===== src/rtl/template_pkg.sv =====
// rtl/template_pkg.sv - shared types and widths for the info packer
package template_pkg;

    localparam int CNT_WIDTH = 4;

    typedef enum logic [1:0] {
        IDLE = 2'd0,
        RUN  = 2'd1,
        DONE = 2'd2
    } state_t;

    typedef struct packed {
        logic [1:0]      vld;
        logic [1:0][7:0] addr;
    } info_t;

endpackage


===== src/rtl/info_packer_if.sv =====
// rtl/info_packer_if.sv - upstream address and downstream beat bundle
interface info_packer_if #(
    parameter int CNT_WIDTH = template_pkg::CNT_WIDTH
);
    import template_pkg::*;

    logic                 en_i;
    logic                 in_vld_i;
    logic [7:0]           in_addr_i;
    logic                 in_rdy_o;
    info_t                info_o;
    logic                 info_rdy_i;
    logic [CNT_WIDTH-1:0] beat_cnt_o;
    logic                 end_cnt_o;

    modport master (
        output en_i, in_vld_i, in_addr_i, info_rdy_i,
        input  in_rdy_o, info_o, beat_cnt_o, end_cnt_o
    );

    modport slave (
        input  en_i, in_vld_i, in_addr_i, info_rdy_i,
        output in_rdy_o, info_o, beat_cnt_o, end_cnt_o
    );

endinterface


===== src/rtl/info_packer_addr_fifo.sv =====
// rtl/info_packer_addr_fifo.sv - 8-bit address FIFO with single push and 0/1/2 pop per cycle
module addr_fifo #(
    parameter int DEPTH = 4,
    localparam int AW   = $clog2(DEPTH)
) (
    input  logic        clk,
    input  logic        rst,
    input  logic        push,
    input  logic [7:0]  din,
    input  logic [1:0]  pop_n,
    output logic [7:0]  head0,
    output logic [7:0]  head1,
    output logic [AW:0] count,
    output logic        full
);

    logic [7:0]    mem [DEPTH];
    logic [AW-1:0] wr_ptr;
    logic [AW-1:0] rd_ptr;
    logic          do_push;

    // Full refuses the push even if a pop frees space this cycle.
    assign full    = (count == (AW+1)'(DEPTH));
    assign do_push = push & ~full;
    assign head0   = mem[rd_ptr];
    assign head1   = mem[rd_ptr + AW'(1)];

    always_ff @(posedge clk) begin
        if (do_push) begin
            mem[wr_ptr] <= din;
        end
    end

    always_ff @(posedge clk) begin
        if (!rst) begin
            wr_ptr <= '0;
            rd_ptr <= '0;
            count  <= '0;
        end else begin
            if (do_push) begin
                wr_ptr <= wr_ptr + AW'(1);
            end
            rd_ptr <= rd_ptr + AW'(pop_n);
            count  <= count + (AW+1)'(do_push) - (AW+1)'(pop_n);
        end
    end

endmodule


===== src/rtl/info_packer.sv =====
// rtl/info_packer.sv - packs buffered addresses into two-lane beats and counts accepted beats per run
module info_packer
    import template_pkg::*;
#(
    parameter int FIFO_DEPTH = 4,
    parameter int CNT_WIDTH  = template_pkg::CNT_WIDTH
) (
    input  logic         clk,
    input  logic         rst,
    info_packer_if.slave bus
);

    localparam int AW = $clog2(FIFO_DEPTH);

    state_t               state;
    logic [AW:0]          occ;
    logic                 full;
    logic [7:0]           head0;
    logic [7:0]           head1;
    logic [1:0]           pop_n;
    logic                 accept;
    info_t                info;
    logic [CNT_WIDTH-1:0] beat_cnt;
    logic                 end_cnt;

    addr_fifo #(.DEPTH(FIFO_DEPTH)) u_fifo (
        .clk   (clk),
        .rst   (rst),
        .push  (bus.in_vld_i),
        .din   (bus.in_addr_i),
        .pop_n (pop_n),
        .head0 (head0),
        .head1 (head1),
        .count (occ),
        .full  (full)
    );

    always_comb begin
        info = '0;
        if (state == RUN) begin
            if (occ != '0) begin
                info.vld[0]  = 1'b1;
                info.addr[0] = head0;
            end
            if (occ >= (AW+1)'(2)) begin
                info.vld[1]  = 1'b1;
                info.addr[1] = head1;
            end
        end
    end

    assign accept = bus.info_rdy_i & (|info.vld);
    assign pop_n  = !accept ? 2'd0 : (info.vld[1] ? 2'd2 : 2'd1);

    // The terminal beat sends the counter back to zero through DONE instead of wrapping.
    always_ff @(posedge clk) begin
        if (!rst) begin
            state    <= IDLE;
            beat_cnt <= '0;
            end_cnt  <= 1'b0;
        end else begin
            end_cnt <= 1'b0;
            case (state)
                IDLE: begin
                    if (bus.en_i) begin
                        state <= RUN;
                    end
                end
                RUN: begin
                    if (accept && (beat_cnt == '1)) begin
                        state    <= DONE;
                        beat_cnt <= '0;
                        end_cnt  <= 1'b1;
                    end else begin
                        if (accept) begin
                            beat_cnt <= beat_cnt + 1'b1;
                        end
                        if (!bus.en_i) begin
                            state <= IDLE;
                        end
                    end
                end
                DONE: begin
                    state    <= IDLE;
                    beat_cnt <= '0;
                end
                default: state <= IDLE;
            endcase
        end
    end

    assign bus.in_rdy_o   = ~full;
    assign bus.info_o     = info;
    assign bus.beat_cnt_o = beat_cnt;
    assign bus.end_cnt_o  = end_cnt;

endmodule


===== src/flat_wrapper.sv =====
// flat-port wrapper written by rule: the top's interface ports become plain ports
module info_packer_flat import template_pkg::*;
#(
    parameter int FIFO_DEPTH = 4,
    parameter int CNT_WIDTH  = template_pkg::CNT_WIDTH
)
  (clk, rst, bus_en_i, bus_in_vld_i, bus_in_addr_i, bus_info_rdy_i, bus_in_rdy_o, bus_info_o, bus_beat_cnt_o, bus_end_cnt_o);
  info_packer_if #(.CNT_WIDTH(CNT_WIDTH)) bus_i ();
  input  logic clk;
  input  logic rst;
  input wire logic [$bits(bus_i.en_i)-1:0] bus_en_i;
  input wire logic [$bits(bus_i.in_vld_i)-1:0] bus_in_vld_i;
  input wire logic [$bits(bus_i.in_addr_i)-1:0] bus_in_addr_i;
  input wire logic [$bits(bus_i.info_rdy_i)-1:0] bus_info_rdy_i;
  output wire logic [$bits(bus_i.in_rdy_o)-1:0] bus_in_rdy_o;
  output wire logic [$bits(bus_i.info_o)-1:0] bus_info_o;
  output wire logic [$bits(bus_i.beat_cnt_o)-1:0] bus_beat_cnt_o;
  output wire logic [$bits(bus_i.end_cnt_o)-1:0] bus_end_cnt_o;
  assign bus_i.en_i = bus_en_i;
  assign bus_i.in_vld_i = bus_in_vld_i;
  assign bus_i.in_addr_i = bus_in_addr_i;
  assign bus_i.info_rdy_i = bus_info_rdy_i;
  assign bus_in_rdy_o = bus_i.in_rdy_o;
  assign bus_info_o = bus_i.info_o;
  assign bus_beat_cnt_o = bus_i.beat_cnt_o;
  assign bus_end_cnt_o = bus_i.end_cnt_o;
  info_packer #(.FIFO_DEPTH(FIFO_DEPTH), .CNT_WIDTH(CNT_WIDTH)) u_core (.clk(clk), .rst(rst), .bus(bus_i));
endmodule

===== config.mk =====
export PLATFORM = asap7
export DESIGN_NAME = info_packer_flat
export DESIGN_NICKNAME = d
export VERILOG_FILES = /design/src/rtl/template_pkg.sv /design/src/rtl/info_packer_if.sv /design/src/rtl/info_packer_addr_fifo.sv /design/src/rtl/info_packer.sv /design/src/flat_wrapper.sv
export SDC_FILE = /design/constraint.sdc
export NUM_CORES = 1
export LEC_CHECK = 0
export ABC_AREA = 1
export BUFFER_PORTS_ARGS = -buffer_cell BUFx2_ASAP7_75t_R
export CORE_MARGIN = 1.5
export CORE_UTILIZATION = 63
export CORNER = BC
export DETAILED_ROUTE_END_ITERATION = 16
export GPL_ROUTABILITY_DRIVEN = 0
export PLACE_DENSITY = 0.89
export REMOVE_ABC_BUFFERS = 1
export SYNTH_ARGS = -nofsm -noshare
export SYNTH_HDL_FRONTEND = slang
export SYNTH_SLANG_ARGS = --single-unit

===== constraint.sdc =====
# times in ps, capacitances in fF
create_clock -name clk -period 340 [get_ports clk]
set_input_delay 68 -clock clk [delete_from_list [all_inputs] [get_ports clk]]
set_output_delay 68 -clock clk [all_outputs]
set_load 5 [all_outputs]

-- After elaboration in Yosys (flattened, before gate mapping)
Memory sizes are Yosys's and may differ from the RTL's. A register that Yosys moved wholly into a read port is not among the register bits.
Index checks and enable logic that the tools add are counted.
- flip-flop bits (word level): 14
- memories kept: 1
- bits in latches: 0
- logic and storage cells: 50
- output and inout port bits: 24
- RAM bits: 32
- bits in read-only memories: 0
- magnitude comparators: 1
- reduce and logical (&&, ||, !) cells: 8
- multiplexer cells: 18
- $add $sub $neg: 6
- multipliers: 0
- div/mod/pow operators: 0
- bitwise logic cells: 3
- shifts and indexed selects: 0
- equality and inequality tests: 7
- memories (memory ; depth ; bits a word ; rd ports ; clocked after Yosys merged registers in ; wr ports ; RTL line ; RTL):
    u_core.u_fifo.mem ; 4 ; 8 ; 2 ; 1 ; 1 ; info_packer_addr_fifo.sv:17 ; logic [7:0] mem [DEPTH];
- operators with widths (cell ; number):
    $mux 18 ; 1
    $mux 8 ; 2
    $mux 2 ; 6
    $mux 4 ; 2
    $pmux 4 s2 ; 1
    $reduce_and 2->1 ; 3
    $mux 1 ; 5
    $add 2x1->2 const B ; 2
    $add 4x1->4 const B ; 1
    $eq 4x4->1 const B ; 1
    $pmux 2 s2 ; 1
    $add 3x1->3 ; 1
    $eq 3x3->1 const B ; 1
    $ge 3x2->1 const B ; 1
    $ne 3x2->1 const B ; 1
    $ne 3x3->1 const B ; 1
    $reduce_bool 3->1 ; 1
    $sub 3x2->3 ; 1
    $add 2x2->2 ; 1
    $and 1x1->1 ; 2
    $eq 2x1->1 const B ; 1
    $eq 2x2->1 const B ; 1
    $logic_not 2->1 ; 1
    $ne 2x2->1 const B ; 1
    other kinds (4) ; 4

-- Depth between registers and ports, before layout
Gate-level depths: netlist (run 1).
An unclocked memory read counts as a cell.
- depth in word-level cells: 9
- mapped depth: 9
- gate-level depth less buffers: 9

-- Hierarchy
Synthesis (run 1) repeated with hierarchy kept, for this count alone.
- cells, all modules: 350
- area, all modules: 41.757 µm²
- modules (own cells, without submodules) (module ; cells an instance ; seq. area each (µm²) ; area an instance (µm²) ; times used):
    addr_fifo ; 281 ; 11.372 ; 33.942 ; 1
    info_packer ; 69 ; 2.041 ; 7.815 ; 1

-- Least setup slack after synthesis (run 1)
OpenSTA, ideal clock, no wires.
- kind: reg2out
- start point: register u_core.u_fifo.rd_ptr[0]
- end point: output port bus_info_o[10]
- data required time: 272.0 ps
- path slack: 107.4 ps
- buffers on the path: 1
- stages on the path, launching flop included: 7
- data arrival time: 164.6 ps
- path through: DFFHQNx1 BUFx2 INVx2 NOR2x1 NOR2x1 OA211x2 OA21x2
- word-level cells in the longest chain between the ends: 4
- RTL lines (what ; RTL line ; RTL):
    start, declared ; info_packer_addr_fifo.sv:19 ; logic [AW-1:0] rd_ptr;
    start signal, assigned ; info_packer_addr_fifo.sv:43 ; rd_ptr <= rd_ptr + AW'(pop_n);
    $add 2x1->2 ; info_packer_addr_fifo.sv:26 ; assign head1 = mem[rd_ptr + AW'(1)];
    $mem_v2 4x8 ; n/a ;
    $mux 8 ; info_packer.sv:45 ; if (occ >= (AW+1)'(2)) begin
    $mux 18 ; info_packer.sv:40 ; if (state == RUN) begin
    end, declared ; flat_wrapper.sv:16 ; output wire logic [$bits(bus_i.info_o)-1:0] bus_info_o;
Every way passes these cells.

-- Final worst setup path (run 1)
- start point: register u_core.u_fifo.rd_ptr[1]
- end point: output port bus_info_o[12]
Same word-level chain as after synthesis.

==> flow_summary.toml, run 1 <==
[clock_tree]
htree_levels = 2
clock_sinks = 46
cts_setup_buffers = 0
root_buffer = "BUFx2"
cts_buffer_depth = 2
cts_buffers = 5
hold_buffers = 0
cts_resized = 0
clk_pin_slew_worst_paths_ps = 29
cts_tree = "built"
clk_latency_ps = 41

[synthesis]
yosys_warnings = 1
yosysSeqAreaShare_pct = 35.36
synth.distinct_cells = 28
postSynthAreaPerCell_um2 = 0.1186
synth-seq-cells = 46
syn_inst = 320
synth.cell_area_um2 = 37.94

[power]
power.share.clock_pct = 10.9
p_int_uw = 529.3
p_seq_share_pct = 47.8
power_leakage_uw = 0.02462
p_switching_uw = 296.1
switching_share_pct = 35.87
comb_power_share_pct = 41.3
vdd_drop_max_mv = 3.712
p_per_area_nw_per_um2 = 19850

[drt]
wl_per_cell_um = 1.732
firstDrtPassIters = 3
drt-initial-drc-count = 50
drcViolationCount = 0
wl_m3_um = 350
postRouteAntennaNets = 0
wl_m2_um = 253
vias_per_cell = 6.713
num_vias = 2732
m4_length_um = 77
drt-total-wl_um = 705

[worst_setup_path]
endpoint_kind = "output port"
slowest_stage = "DFFHQNx1"
critPathMaxFanout = 11
worstPathCellList = "INVx1, NOR2x1, NOR2x1, OA211x2, OA21x2, BUFx2"
cpMostUsedCell = "NOR2x1"
crit_family = "simple AND/OR/NAND/NOR gates"
critPathKind = "flip-flop to output port"
cpPeakStageDelay_ps = 43
critPathBufInv = 2
cp-start-kind = "flip-flop"
cp.required_ps = 272
worst_ep_arrival_time_ps = 256

[sta]
layout_worst_path_cycle_share_pct = 95.21
fin_crit_ps = 323.7
worstMarginPinSlew_ps = 115.3
final_hold_viol_count = 0
finalMaxSlewViolations = 0
grt_setup_unrepaired = "no"
max-slew-margin-rel_pct = 63.97
finalSetupViolCount = 0
setup_tns_ps = 0
finClkSkew_ps = 3.430
timing.fmax_ghz = 3.089

[run]
maxCapViolCount = 0

[global_routing]
grt_pass1_vias = 2556
grt_max_degree = 25
grt_overflow_total = 0
grt_use_total_pct = 7.784
grt_pass1_wl_mm = 1.133

[placed_design]
numPortBuffers = 36
hpwl_um = 526
placed_area_um2 = 41.10

[layout]
syn2layout_area_growth_pct = 9.609
drive_gt1_share_pct = 27.07
most-common-layout-cells = "AO21x1 (57), INVx1 (52), DFFHQNx1 (46)"
final_common_cell = "AO21x1"
design_area_um2 = 41.58
final_nets = 365
diodes = 0
fillCellCount = 327

[die]
die-area_um2 = 115.8
die_height_um = 10.76
start_util_pct = 64.99
core_area_um2 = 58.38
rows = 28
dieWidth_um = 10.76
io_pins = 37

[outcome]
status = "finished, final reports clean"

[worst_hold_path]
hold_class = "input port to flip-flop"
## sequential cells by signal, summed over array words and instances, names as in the netlist
| name | flops |
|---|---|
| u_core.bus.beat_cnt_o | 4 |
| u_core.u_fifo.rd_ptr | 2 |
| u_core.state | 2 |
| u_core.bus.end_cnt_o | 1 |
| u_core.u_fifo.wr_ptr | 2 |
| u_core.u_fifo.count | 3 |
| u_core.u_fifo.mem | 32 |
## worst reg2reg max path, delay by kind of cell (launching register included)
family | cells | stage delay [ps]
buffers and inverters | 1 | 23
AO/OA/AOI/OAI | 1 | 53
AND/OR/NAND/NOR | 4 | 75
XOR/XNOR | 1 | 23
flip-flops | 1 | 55
## synth_stat cells
master,n,share of area (%)
AND2x4,1,0.38
INVx3,1,0.19
NOR3x1,3,1.3
AO21x2,1,0.27
AND4x1,1,0.27
NAND2x2,5,1.9
OA211x2,7,2.2
NOR2x2,5,1.9
NAND3x1,2,0.85
AOI21x1,13,4.0
OA21x2,23,6.2
DFFHQNx1,46,35
AND3x4,1,0.54
AO22x1,8,2.8
NOR2x1,31,7.1
NAND2x1,32,7.4
BUFx6f,4,1.5
AND3x1,6,1.4
BUFx4f,1,0.31
AO21x1,57,13
XOR2x1,1,0.46
OAI21x1,3,0.92
XOR2x2,2,0.85
BUFx2,9,1.7
AND2x2,3,0.69
INVx1,52,6.0
INVx2,1,0.15
OR3x1,1,0.23
## power by group through the flow
stage	combinational [µW]	clock (µW)	sequential, µW
floorplan	296	0	398
global placement	336	0	402
detailed placement	339	0	404
CTS	340	90.0	394
global route	355	96.8	399
finish	341	90.0	395
## path summary, 6_finish.rpt
path / start / to / slack [ps] / cells after the start
worst max-delay path: u_core.u_fifo.rd_ptr[1] / bus_info_o[12] / 16 / 6
worst min-delay path: bus_in_addr_i[4] / u_core.u_fifo.mem[1][4] / 40 / 2
worst max register to register: u_core.u_fifo.count[0] / u_core.bus.beat_cnt_o[3] / 112 / 7
worst min register to register: u_core.u_fifo.mem[1][7] / u_core.u_fifo.mem[1][7] / 46 / 2
## metrics by stage
stage               hold slack, ps  std cells  power (µW)  utilization, %  worst slack, ps
floorplan                    44.27        306       693.9               -            24.92
global placement             45.63        401       738.3           70.40            70.48
detailed placement           45.30        401       742.6           70.40            66.33
CTS                          39.83        407       824.6           71.23            17.76
global route                 36.44        407       850.8           71.23            5.579
finish                       39.83        407       825.4           71.23            16.28
## per-layer routing
layer  up-vias  track usage [%]  share of wire (%)
M7           -                0                  0
M6           0                0                  0
M5           0            2.509                3.4
M4          32            2.103                 11
M3         173            16.36                 50
M2        1432            16.66                 36
M1        1095                -                  -
## cells by family (layout without fill, tap and decap cells)
kind of cell	count (synthesis)	in the layout	synth area share (%)
xor gates and xnor gates	3	3	1.307
AOI/OAI and AO/OA	112	112	29.44
and+or+nand+nor	91	91	23.98
buffers and inverters	68	99	9.915
DFF	46	46	35.36
## layout make-up
cell class	instances	area [µm²]	share of cell area (%)
clock buffers	6	0.4811	1.157
inverters	54	2.406	5.785
repair buffers	39	2.887	6.942
flip-flops and latches	46	13.41	32.26
multi-input cells	206	20.76	49.93
well taps	56	1.633	3.927
(Power assumes the default switching activity.)
==> run 2: changes to the inputs <==
--- a/config.mk
+++ b/config.mk
@@ -7,8 +7,10 @@
 export LEC_CHECK = 0
 export ABC_AREA = 1
 export BUFFER_PORTS_ARGS = -buffer_cell BUFx2_ASAP7_75t_R
+export CELL_PAD_IN_SITES_DETAIL_PLACEMENT = 1
+export CELL_PAD_IN_SITES_GLOBAL_PLACEMENT = 1
 export CORE_MARGIN = 1.5
-export CORE_UTILIZATION = 63
+export CORE_UTILIZATION = 49
 export CORNER = BC
 export DETAILED_ROUTE_END_ITERATION = 16
 export GPL_ROUTABILITY_DRIVEN = 0
@@ -17,3 +19,4 @@
 export SYNTH_ARGS = -nofsm -noshare
 export SYNTH_HDL_FRONTEND = slang
 export SYNTH_SLANG_ARGS = --single-unit
+export TNS_END_PERCENT = 100
==> run 2 against run 1 <==
Compared with the run above: critical path depth stayed put; final cell count is 2.0% higher; first-iteration DRC count is 50% lower; sequential power hardly changed; power hardly changed; die area is 20% higher; final area is 0.56% higher.
==> flow_summary.toml, run 2 (synthesis gave the netlist of run 1 again) <==
[drt]
wl_per_cell_um = 1.766
wl_m3_um = 366
num_vias = 2681
drt-initial-drc-count = 25
wl_m2_um = 296
vias_per_cell = 6.460
postRouteAntennaNets = 0
drcViolationCount = 0
drt-total-wl_um = 733
firstDrtPassIters = 3
m4_length_um = 47

[worst_setup_path]
endpoint_kind = "output port"
cp.required_ps = 272
cp-start-kind = "flip-flop"
worst_ep_arrival_time_ps = 252
critPathKind = "flip-flop to output port"
critPathMaxFanout = 11

[sta]
timing.fmax_ghz = 3.124
finalWorstSetupSlack_ps = 19.87
worstMarginPinSlew_ps = 116.3
finClkSkew_ps = 4.086
finalMaxSlewViolations = 0
layout_worst_path_cycle_share_pct = 94.16
finalSetupViolCount = 0
hold_slack_ps = 40.17
setup_tns_ps = 0
max-slew-margin-rel_pct = 63.66
final_hold_viol_count = 0
grt_setup_unrepaired = "no"
fin_crit_ps = 320.1

[layout]
syn2layout_area_growth_pct = 10.22
fillCellCount = 581
regMostFlops = "u_core.u_fifo.mem"
design_area_um2 = 41.82
largest_reg_flops = 32
drive_gt1_share_pct = 27.07
instances_no_fill = 415
final_nets = 365
most-common-layout-cells = "AO21x1 (57), INVx1 (52), DFFHQNx1 (46)"
final_common_cell = "AO21x1"
diodes = 0

[die]
dieWidth_um = 11.80
die_height_um = 11.80
core_area_um2 = 75.58
start_util_pct = 50.19
rows = 32
die-area_um2 = 139.2
io_pins = 37

[clock_tree]
htree_levels = 2
cts_setup_buffers = 0
cts_tree = "built"
clk_latency_ps = 41
cts_resized = 0
clk_pin_slew_worst_paths_ps = 30
cts_buffer_depth = 2
hold_buffers = 0
cts_buffers = 5
clock_sinks = 46
root_buffer = "BUFx2"

[run]
maxCapViolCount = 0

[outcome]
status = "finished, final reports clean"

[global_routing]
grt_pass1_wl_mm = 1.198
grt_overflow_total = 0
grt_max_degree = 25
grt_pass1_vias = 2638
grt_use_total_pct = 6.658

[placed_design]
place_worst_setup_slack_ps = 65.53
place_inst = 409
placed_area_um2 = 41.33
hpwl_um = 561.3
numPortBuffers = 36

[worst_hold_path]
hold_class = "input port to flip-flop"

[power]
vdd_drop_max_mv = 3.681
p_per_area_nw_per_um2 = 19720
power_leakage_uw = 0.02462
-- run 2: where the power goes --
part	switching (µW)	leakage [µW]	internal, µW
Sequential	56.4	0.00723	339
Combinational	176	0.0171	163
Clock	62.8	0.000304	27.2
-- run 2: area by class of cell --
type | instances | area, µm² | area share, %
inverter | 54 | 2.406 | 5.753
clock buffer | 6 | 0.4811 | 1.151
sequential | 46 | 13.41 | 32.08
multi-input combinational | 206 | 20.76 | 49.65
tap | 64 | 1.866 | 4.463
timing repair buffer | 39 | 2.887 | 6.904
-- run 2: metal layers --
layer	share of wire [%]	vias to the layer above	global-route usage [%]
M1	-	1093	-
M2	40	1464	14.57
M3	50	98	14.00
M4	6.4	26	1.939
M5	2.9	0	1.699
M6	0	0	0
M7	0	-	0
-- run 2: through the flow --
| step | power, µW | util (%) |
|---|---|---|
| 6_report | 824.6 | 55.32 |
| 5_1_grt | 853.2 | 55.32 |
| 4_1_cts | 827.6 | 55.32 |
| 3_5_place_dp | 744.9 | 54.69 |
| 3_3_place_gp | 739.0 | 54.69 |
| 2_1_floorplan | 693.9 | - |
-- run 2: final timing paths --
| path | startpoint | to | depth (start not counted) | slack, ps |
|---|---|---|---|---|
| worst min register to register | u_core.u_fifo.mem[1][7] | u_core.u_fifo.mem[1][7] | 2 | 47 |
| worst max register to register | u_core.u_fifo.count[0] | u_core.bus.beat_cnt_o[3] | 7 | 111 |
| worst max-delay path | u_core.u_fifo.rd_ptr[1] | bus_info_o[13] | 6 | 20 |
| worst min-delay path | bus_in_addr_i[6] | u_core.u_fifo.mem[1][6] | 2 | 40 |
-- run 2: worst max-delay path: stages (launching register included) --
cell and delay [ps]:
DFFHQNx1 43, INVx1 29, NOR2x1 36, NOR2x1 31, OA211x2 35, OA21x2 17
BUFx2 19
==> run 3: changes to the inputs <==
--- a/config.mk
+++ b/config.mk
@@ -5,7 +5,6 @@
 export SDC_FILE = /design/constraint.sdc
 export NUM_CORES = 1
 export LEC_CHECK = 0
-export ABC_AREA = 1
 export BUFFER_PORTS_ARGS = -buffer_cell BUFx2_ASAP7_75t_R
 export CELL_PAD_IN_SITES_DETAIL_PLACEMENT = 1
 export CELL_PAD_IN_SITES_GLOBAL_PLACEMENT = 1
@@ -15,7 +14,6 @@
 export DETAILED_ROUTE_END_ITERATION = 16
 export GPL_ROUTABILITY_DRIVEN = 0
 export PLACE_DENSITY = 0.89
-export REMOVE_ABC_BUFFERS = 1
 export SYNTH_ARGS = -nofsm -noshare
 export SYNTH_HDL_FRONTEND = slang
 export SYNTH_SLANG_ARGS = --single-unit
==> run 3 against run 2 <==
Compared with the run above: via count rose by 3.6%; combinational power decreased by 52%; synthesized cell count down 0.31%; routed wire length up 1.8%; fmax rose by 7.9%; sequential power down 19%; die area decreased by 0.69%; largest cell class unchanged.
==> flow_summary.toml, run 3 <==
[drt]
wl_m2_um = 311
drt-initial-drc-count = 49
num_vias = 2778
firstDrtPassIters = 2
vias_per_cell = 6.842
m4_length_um = 50
drcViolationCount = 0
postRouteAntennaNets = 0
wl_m3_um = 363
drt-total-wl_um = 746
wl_per_cell_um = 1.837

[placed_design]
place_inst = 398
numPortBuffers = 36
hpwl_um = 539.3
placed_area_um2 = 40.43

[clock_tree]
cts_setup_buffers = 0
cts_buffer_depth = 2
htree_levels = 2
clk_pin_slew_worst_paths_ps = 32
root_buffer = "BUFx2"
cts_buffers = 5
clock_sinks = 46
clk_latency_ps = 43
cts_resized = 0
hold_buffers = 0
cts_tree = "built"

[die]
start_util_pct = 51.65
dieWidth_um = 11.76
io_pins = 37
core_area_um2 = 72.77
die_height_um = 11.76
die-area_um2 = 138.3
rows = 31

[synthesis]
synth_nets = 332
yosys.area.top_type_share_pct = 35.69
synth_ff_type = "DFFHQNx1"
ys_top_cells_by_count = "DFFHQNx1 (46), INVx1 (46), OA211x2 (39)"
postSynthAreaPerCell_um2 = 0.1178
synth.distinct_cells = 30
synthArstFlopShare_pct = 0
yosysSeqAreaShare_pct = 35.69
synth-seq-cells = 46
synth.largest_area_cell = "DFFHQNx1"
synth.cell_area_um2 = 37.59
synth.area.top_cells = "DFFHQNx1 (36%), OA211x2 (12%), NAND2x1 (8.8%), AO21x1 (7.7%), OA21x2 (6.2%)"
yosys_warnings = 1
syn_inst = 319

[global_routing]
grt_pass1_vias = 2633
grt_pass1_wl_mm = 1.200
grt_max_degree = 41
grt_overflow_total = 0
grt_use_total_pct = 6.623

[power]
p_per_area_nw_per_um2 = 14910
power_leakage_uw = 0.02601
vdd_drop_max_mv = 2.944

[sta]
timing.fmax_ghz = 3.371
fin_crit_ps = 296.6
finalSetupViolCount = 0
worstMarginPinSlew_ps = 93.81
max-slew-margin-rel_pct = 70.68
final_hold_viol_count = 0
finClkSkew_ps = 4.540
hold_slack_ps = 32.61
finalMaxSlewViolations = 0
layout_worst_path_cycle_share_pct = 87.24
grt_setup_unrepaired = "no"
setup_tns_ps = 0

[worst_setup_path]
cp.required_ps = 272
critPathKind = "flip-flop to output port"
critPathMaxFanout = 18
r2r_setup_slack_ps = 145
worst_ep_arrival_time_ps = 229
cp-start-kind = "flip-flop"
endpoint_kind = "output port"

[outcome]
status = "finished, final reports clean"

[layout]
diodes = 0
syn2layout_area_growth_pct = 9.970
regArea_um2 = 13.43
final_common_cell = "INVx1"
fillCellCount = 577
regMostFlops = "u_core.u_fifo.mem"
final_nets = 356
drive_gt1_share_pct = 37.79
most-common-layout-cells = "INVx1 (46), DFFHQNx1 (45), BUFx2 (41)"
largest_reg_flops = 32
multiInputGateArea_um2 = 20.24
design_area_um2 = 41.33
instances_no_fill = 406

[worst_hold_path]
hold_class = "input port to flip-flop"

[run]
maxCapViolCount = 0
## run 3: cell count changes after synthesis, moves of 4 or more
cell and delta:
OA211x2 +32, NOR2x2 -5, AO21x1 -24, XNOR2x2 +4, NOR2x1 -11, AND3x1 +14, INVx1 -6, BUFx3 +7
NAND2x1 +6, NAND2x2 -5, AO22x1 -8, AOI21x1 -12
## run 3: logic make-up after synthesis
group,share of synthesized area (%)
AOI/OAI and AO/OA,28.24
xor gates and xnor gates,1.707
buffers and inverters,10.47
DFF,35.69
and+or+nand+nor,23.89
## run 3: final timing paths
| kind | from | cells after the start | to |
|---|---|---|---|
| worst max-delay path | u_core.u_fifo.rd_ptr[1] | 5 | bus_info_o[5] |
| worst min-delay path | bus_en_i | 2 | u_core.state[0] |
| worst max register to register | u_core.u_fifo.wr_ptr[1] | 3 | u_core.u_fifo.mem[2][0] |
| worst min register to register | u_core.bus.beat_cnt_o[1] | 2 | u_core.bus.beat_cnt_o[1] |
## run 3: area by class of cell
type / instances / area share (%)
Inverter: 47 / 5.009
Sequential cell: 46 / 32.49
Multi-Input combinational cell: 204 / 48.96
Clock inverter: 1 / 0.1764
Timing Repair Buffer: 39 / 6.984
Tap cell: 62 / 4.374
Clock buffer: 7 / 2.011
## run 3: per-stage QoR
stage                     total power (µW)  utilization (%)  setup slack [ps]
after floorplan                      471.9                -             118.6
after global placement               489.4            55.56             96.50
after detailed placement             492.5            55.56             94.51
after CTS                            617.2            56.80             45.00
after global routing                 636.5            56.80             36.00
final                                616.4            56.80             43.39
## run 3: worst max-delay path, cell delays in order (launching register included)
cell,delay [ps]
DFFHQNx1,40
BUFx3,22
INVx1,38
OA211x2,47
OA21x2,17
BUFx2,19
## run 3: layer usage
metal / share of wire (%) / global-route usage [%]
M2: 42 / 14.82
M3: 49 / 13.66
M4: 6.7 / 1.976
M5: 2.7 / 1.559
M6: 0 / 0
M7: 0 / 0
## run 3: power by group
group	leakage [µW]	internal, µW	switching [µW]
clock	0.000723	61.8	69.8
combinational	0.0180	86.8	75.7
sequential	0.00727	279	43.3
total	0.0260	428	189
